===== config.mk =====
export PLATFORM = asap7
export DESIGN_NAME = lia_regs_avs
export DESIGN_NICKNAME = d
export VERILOG_FILES = /design/src/rtl/lia_regs_avs.sv
export SDC_FILE = /design/constraint.sdc
export NUM_CORES = 2
export LEC_CHECK = 0
export BUFFER_PORTS_ARGS = -buffer_cell BUFx2_ASAP7_75t_R
export CORE_MARGIN = 0.75
export CORE_UTILIZATION = 29
export CORNER = TC
export CTS_CLUSTER_SIZE = 8
export DETAILED_ROUTE_END_ITERATION = 7
export GPL_TIMING_DRIVEN = 0
export SYNTH_ARGS = -nofsm -noshare
export SYNTH_HDL_FRONTEND = slang
export SYNTH_SLANG_ARGS = --single-unit
export TNS_END_PERCENT = 20

===== constraint.sdc =====
# times in ps, capacitances in fF
create_clock -name clk -period 2750 [get_ports clk]
set_clock_uncertainty 20 [all_clocks]
set_input_delay 275 -clock clk [delete_from_list [all_inputs] [get_ports clk]]
set_output_delay 275 -clock clk [all_outputs]
set_load 0.5 [all_outputs]

===== src/rtl/lia_regs_avs.sv =====
// lia_regs_avs -- Avalon-MM register bank for the lock-in control path.
//
// Holds per-channel NCO phase increment/offset settings behind shadow
// registers, so every channel retunes in the same cycle. The retune happens
// either immediately or aligned to the next lock-in sample. Also holds the
// direct DAC/gain controls, and captures coherent X/Y snapshots of all
// channels together with a 16-bit sample count.
//
// Ports:
//   clk, reset            system clock, asynchronous active-high reset
//   avs_*                 Avalon-MM slave: 6-bit word address, read latency 1,
//                         waitrequest only for shadow writes during a pending
//                         sample-aligned commit
//   lia_x, lia_y          lock-in results per channel (ch0 in LSBs)
//   lia_valid             one-cycle strobe marking a new coherent sample
//   phase_incr/phase_offs active phase settings (ch0 in LSBs)
//   control_bits, dac_gain, dac_div, gain_ctrl  direct control registers
//   update_pulse          high in the first cycle new phase settings are visible
module lia_regs_avs #(
  parameter int N_CH    = 8,
  parameter int PHASE_W = 20,
  parameter int LIA_W   = 16
) (
  input  logic                    clk,
  input  logic                    reset,
  input  logic [5:0]              avs_address,
  input  logic                    avs_read,
  input  logic                    avs_write,
  input  logic [31:0]             avs_writedata,
  output logic [31:0]             avs_readdata,
  output logic                    avs_readdatavalid,
  output logic                    avs_waitrequest,
  input  logic [N_CH*LIA_W-1:0]   lia_x,
  input  logic [N_CH*LIA_W-1:0]   lia_y,
  input  logic                    lia_valid,
  output logic [N_CH*PHASE_W-1:0] phase_incr,
  output logic [N_CH*PHASE_W-1:0] phase_offs,
  output logic [7:0]              control_bits,
  output logic [7:0]              dac_gain,
  output logic [7:0]              dac_div,
  output logic [5:0]              gain_ctrl,
  output logic                    update_pulse
);

  typedef enum logic [1:0] {
    SNAP_IDLE  = 2'd0,
    SNAP_ARMED = 2'd1,
    SNAP_DONE  = 2'd2
  } snap_t;

  logic [PHASE_W-1:0] shadow_incr [N_CH];
  logic [PHASE_W-1:0] shadow_offs [N_CH];
  logic [PHASE_W-1:0] act_incr    [N_CH];
  logic [PHASE_W-1:0] act_offs    [N_CH];
  logic [LIA_W-1:0]   snap_x      [N_CH];
  logic [LIA_W-1:0]   snap_y      [N_CH];
  logic [15:0]        sample_cnt;
  logic [15:0]        snap_cnt;
  logic               commit_pending;
  snap_t              snap_state;
  snap_t              snap_next;
  logic               snap_capture;

  logic               wr_en;
  logic               commit_wr;
  logic               commit_now;
  logic               snap_wr;
  logic [2:0]         ch_idx;
  logic [31:0]        rd_mux;
  logic [31-PHASE_W:0] unused_wdata;

  assign unused_wdata = avs_writedata[31:PHASE_W];
  assign ch_idx       = avs_address[2:0];

  // Only shadow writes stall, and only while a sample-aligned commit waits;
  // this keeps the committed set from being altered before it is applied.
  assign avs_waitrequest = avs_write && (avs_address[5:4] == 2'b00) && commit_pending;
  assign wr_en           = avs_write && !avs_waitrequest;
  assign commit_wr       = wr_en && (avs_address == 6'h14);
  assign snap_wr         = wr_en && (avs_address == 6'h15);

  // The pending flag is tested before it is set, so a sample-aligned commit
  // written alongside lia_valid waits for the following sample.
  assign commit_now = (commit_wr && !avs_writedata[0]) || (commit_pending && lia_valid);

  // Shadow and direct registers
  always_ff @(posedge clk or posedge reset) begin
    if (reset) begin
      for (int unsigned i = 0; i < N_CH; i++) begin
        shadow_incr[i] <= '0;
        shadow_offs[i] <= '0;
      end
      control_bits <= '0;
      dac_gain     <= '0;
      dac_div      <= '0;
      gain_ctrl    <= '0;
    end else if (wr_en) begin
      if (avs_address[5:3] == 3'b000) shadow_incr[ch_idx] <= avs_writedata[PHASE_W-1:0];
      if (avs_address[5:3] == 3'b001) shadow_offs[ch_idx] <= avs_writedata[PHASE_W-1:0];
      case (avs_address)
        6'h10:   control_bits <= avs_writedata[7:0];
        6'h11:   dac_gain     <= avs_writedata[7:0];
        6'h12:   dac_div      <= avs_writedata[7:0];
        6'h13:   gain_ctrl    <= avs_writedata[5:0];
        default: ;
      endcase
    end
  end

  // Commit: shadow -> active
  always_ff @(posedge clk or posedge reset) begin
    if (reset) begin
      for (int unsigned i = 0; i < N_CH; i++) begin
        act_incr[i] <= '0;
        act_offs[i] <= '0;
      end
      commit_pending <= 1'b0;
      update_pulse   <= 1'b0;
    end else begin
      update_pulse <= commit_now;
      if (commit_now) begin
        for (int unsigned i = 0; i < N_CH; i++) begin
          act_incr[i] <= shadow_incr[i];
          act_offs[i] <= shadow_offs[i];
        end
        commit_pending <= 1'b0;
      end else if (commit_wr && avs_writedata[0]) begin
        commit_pending <= 1'b1;
      end
    end
  end

  always_comb begin
    phase_incr = '0;
    phase_offs = '0;
    for (int unsigned i = 0; i < N_CH; i++) begin
      phase_incr[i*PHASE_W +: PHASE_W] = act_incr[i];
      phase_offs[i*PHASE_W +: PHASE_W] = act_offs[i];
    end
  end

  // Snapshot FSM; a SNAP_CTRL write takes priority over a concurrent sample,
  // so the arming cycle itself never captures.
  always_ff @(posedge clk or posedge reset) begin
    if (reset) snap_state <= SNAP_IDLE;
    else       snap_state <= snap_next;
  end

  always_comb begin
    snap_next    = snap_state;
    snap_capture = 1'b0;
    if (snap_wr) begin
      if (avs_writedata[0])              snap_next = SNAP_ARMED;
      else if (snap_state == SNAP_ARMED) snap_next = SNAP_IDLE;
    end else if ((snap_state == SNAP_ARMED) && lia_valid) begin
      snap_next    = SNAP_DONE;
      snap_capture = 1'b1;
    end
  end

  always_ff @(posedge clk or posedge reset) begin
    if (reset) begin
      for (int unsigned i = 0; i < N_CH; i++) begin
        snap_x[i] <= '0;
        snap_y[i] <= '0;
      end
      sample_cnt <= '0;
      snap_cnt   <= '0;
    end else begin
      if (lia_valid) sample_cnt <= sample_cnt + 16'd1;
      if (snap_capture) begin
        // Capture only occurs on lia_valid, so the count includes this sample.
        snap_cnt <= sample_cnt + 16'd1;
        for (int unsigned i = 0; i < N_CH; i++) begin
          snap_x[i] <= lia_x[i*LIA_W +: LIA_W];
          snap_y[i] <= lia_y[i*LIA_W +: LIA_W];
        end
      end
    end
  end

  // Read path
  always_comb begin
    rd_mux = '0;
    if (avs_address[5:3] == 3'b000)      rd_mux = 32'(shadow_incr[ch_idx]);
    else if (avs_address[5:3] == 3'b001) rd_mux = 32'(shadow_offs[ch_idx]);
    else if (avs_address[5:3] == 3'b100) rd_mux = 32'(signed'(snap_x[ch_idx]));
    else if (avs_address[5:3] == 3'b101) rd_mux = 32'(signed'(snap_y[ch_idx]));
    else begin
      case (avs_address)
        6'h10:   rd_mux = {24'd0, control_bits};
        6'h11:   rd_mux = {24'd0, dac_gain};
        6'h12:   rd_mux = {24'd0, dac_div};
        6'h13:   rd_mux = {26'd0, gain_ctrl};
        6'h14:   rd_mux = {31'd0, commit_pending};
        6'h15:   rd_mux = {30'd0, (snap_state == SNAP_ARMED), (snap_state == SNAP_DONE)};
        6'h16:   rd_mux = {16'd0, snap_cnt};
        default: rd_mux = '0;
      endcase
    end
  end

  always_ff @(posedge clk or posedge reset) begin
    if (reset) begin
      avs_readdata      <= '0;
      avs_readdatavalid <= 1'b0;
    end else begin
      avs_readdatavalid <= avs_read && !avs_write;
      if (avs_read && !avs_write) avs_readdata <= rd_mux;
    end
  end

endmodule


==> metrics.txt <==
post-cts sizing count 0; CTS Buffer Depth 3; vias per cell 8.329; failing checks slew limit; status finished, violations left; Setup crit end kind primary output; synthesized area 697.1 um^2; Post-DP HPWL 22.87 mm; Post-CTS Hold Buffers 0; number of fill cells 11090; Cells after Synth 4637; pin count of the biggest net entering global routing 102; die height 50.53 um; fin area 874.7 um^2; postcts setup bufs 0; Total Die Area 0.002553 mm^2; Synth Area per Inst 0.1503 um^2; first-pass iteration count of the detailed router 4; clock latency on the worst-skew pair 121 ps; Nets 6736; H-tree Lvls 4; total track usage 13.35%; Maximum Capacitance Violations 0; endpoints failing hold 0; CP Max Fanout 10; crit path time final 725.4 ps; gr ovfl total 0; f_max 1.379 GHz; gp weighted congestion 0.6667; Yosys warnings 1; Initial Util 29.12%; drt wl/cell 4.269 um; Inserted Diodes 0; worst hold path type reg -> reg; fraction of layout cells with a size suffix above 1 38.43%; CTS Buf Count 140; LEAKAGE 708.5 nW; worst-margin pin slew 321.9 ps; pwr dens 1984 mW/mm^2; Root Driver BUFx16f; most common cell after layout, fill and taps aside BUFx2; Detail Route Antenna Nets 0; via count 57500; Die Width 50.53 um; FFs w/ async S/R, synth 100.0%; Max-Slew Margin vs Limit -0.5961%; most frequent cells in the layout 1027 x BUFx2, 984 x DFFASRHQNx1, 984 x TIEHIx1, 965 x NAND2x1, 965 x OA21x2; P&R area growth vs syn 25.48%; TritonCTS clock tree done; Remaining DRCs 0; max-slew violations 13; DR iter-0 viols 1631; #FFs+latches synth 984; maximum vdd drop 1.194 mV; period utilization 26.38%; unrepaired setup endpoints after global routing no; WL final 29.47 mm; clk slew on worst S/H paths 11 ps; register area share after synthesis 53.51%; Post-DP Area 806.9 um^2; Setup violations, final 0; WP data required 2455 ps; Sink Count 984; vias in the first global route 47360; Port Buffers 662; Core Area 0.002394 mm^2; Critical Path AT 430 ps; first-pass GRT wire length 38.08 mm; crit path kind in -> out; Synth Flop Type DFFASRHQNx1; sum of negative setup slack 0 ps; Startpoint Class input port; Netlist cell types 34; IO Count 684; floorplan row count 181; minimum hold slack 38.59 ps
## power by group
| part | internal, mW | switching (mW) | total [mW] |
|---|---|---|---|
| clock network | 0.517 | 0.211 | 0.728 |
| registers | 0.537 | 0.0672 | 0.604 |
| logic | 0.206 | 0.197 | 0.403 |
## cells in the mapped netlist (13+ instances only)
library cell	count	area share [%]
DFFASRHQNx1	984	54
NAND2x1	965	12
OA21x2	965	14
INVx1	535	3.4
BUFx2	365	3.8
AO21x1	155	1.9
OR3x1	123	1.5
OA211x2	95	1.6
AND2x2	89	1.1
AO221x1	47	0.98
OAI21x1	42	0.70
OA222x2	39	0.98
OAI22x1	38	0.79
OR2x2	34	0.43
NOR2x1	25	0.31
OA22x2	20	0.42
OR4x1	14	0.20
AOI21x1	13	0.22
XOR2x2	13	0.30
## worst paths after layout
path	slack [ps]	end	cells after the start	start
min	39	avs_readdata[17]$_DFFE_PP0P_	1	avs_readdata[17]$_DFFE_PP0P_
max reg2reg	2292	snap_cnt[0]$_DFFE_PP0P_	9	commit_pending$_DFFE_PP0P_
min in group asynchronous	148	phase_offs[1]$_DFFE_PP0P_	2	reset
max in group asynchronous	2081	snap_y[61]$_DFFE_PP0P_	7	reset
min reg2reg	39	avs_readdata[17]$_DFFE_PP0P_	1	avs_readdata[17]$_DFFE_PP0P_
max	2025	avs_waitrequest	5	avs_write
## kinds of logic (layout without fill, tap and decap cells)
| group | after synthesis | after routing | synth area share (%) |
|---|---|---|---|
| flops | 984 | 984 | 53.51 |
| buf+inv | 903 | 1733 | 7.216 |
| other cells | 1 | 984 | 0.006275 |
| xor+xnor | 20 | 20 | 0.4601 |
| compound gates | 1454 | 1454 | 22.73 |
| simple gates | 1275 | 1275 | 16.08 |
## sequential cells by signal, summed over array words and instances, names as in the netlist, 21 cells and up
name and cells:
avs_readdata 21, snap_x 128, snap_y 128, phase_incr 160, shadow_offs 160, shadow_incr 160
phase_offs 160
## critical path, stage by stage
cell,delay [ps]
BUFx2,19
INVx1,31
BUFx2,46
NOR2x1,30
BUFx2,26
## final cells by class
| cell class | instances | area, um^2 | share of cell area (%) |
|---|---|---|---|
| tie | 984 | 43.04 | 4.921 |
| timing repair buffer | 675 | 53.95 | 6.168 |
| buffer | 367 | 26.84 | 3.069 |
| sequential | 984 | 373.0 | 42.65 |
| multi-input combinational | 2749 | 273.7 | 31.29 |
| inverter | 536 | 23.56 | 2.694 |
| tap | 453 | 13.21 | 1.510 |
| clock inverter | 14 | 5.774 | 0.6601 |
| clock buffer | 141 | 61.56 | 7.038 |
## per-stage QoR
stage | instances | power [mW] | util [%] | setup WS, ps
finish | 6903 | 1.736 | 36.54 | 2025
global route | 6903 | 1.776 | 36.54 | 2026
CTS | 6902 | 1.735 | 36.52 | 2029
detailed placement | 6747 | 1.013 | 33.71 | 2025
global placement | 6735 | 1.029 | 33.49 | 482.6
floorplan | 5620 | 0.8600 | - | 1078
## routing by layer
metal	track usage, %	routed length, um	vias to the layer above
M1	-	-	17710
M2	28.47	9283	32500
M3	25.40	13330	6154
M4	7.425	5049	1075
M5	4.743	1733	53
M6	0	44	4
M7	0.1037	27	-
Power figures use the tool's default switching activity.
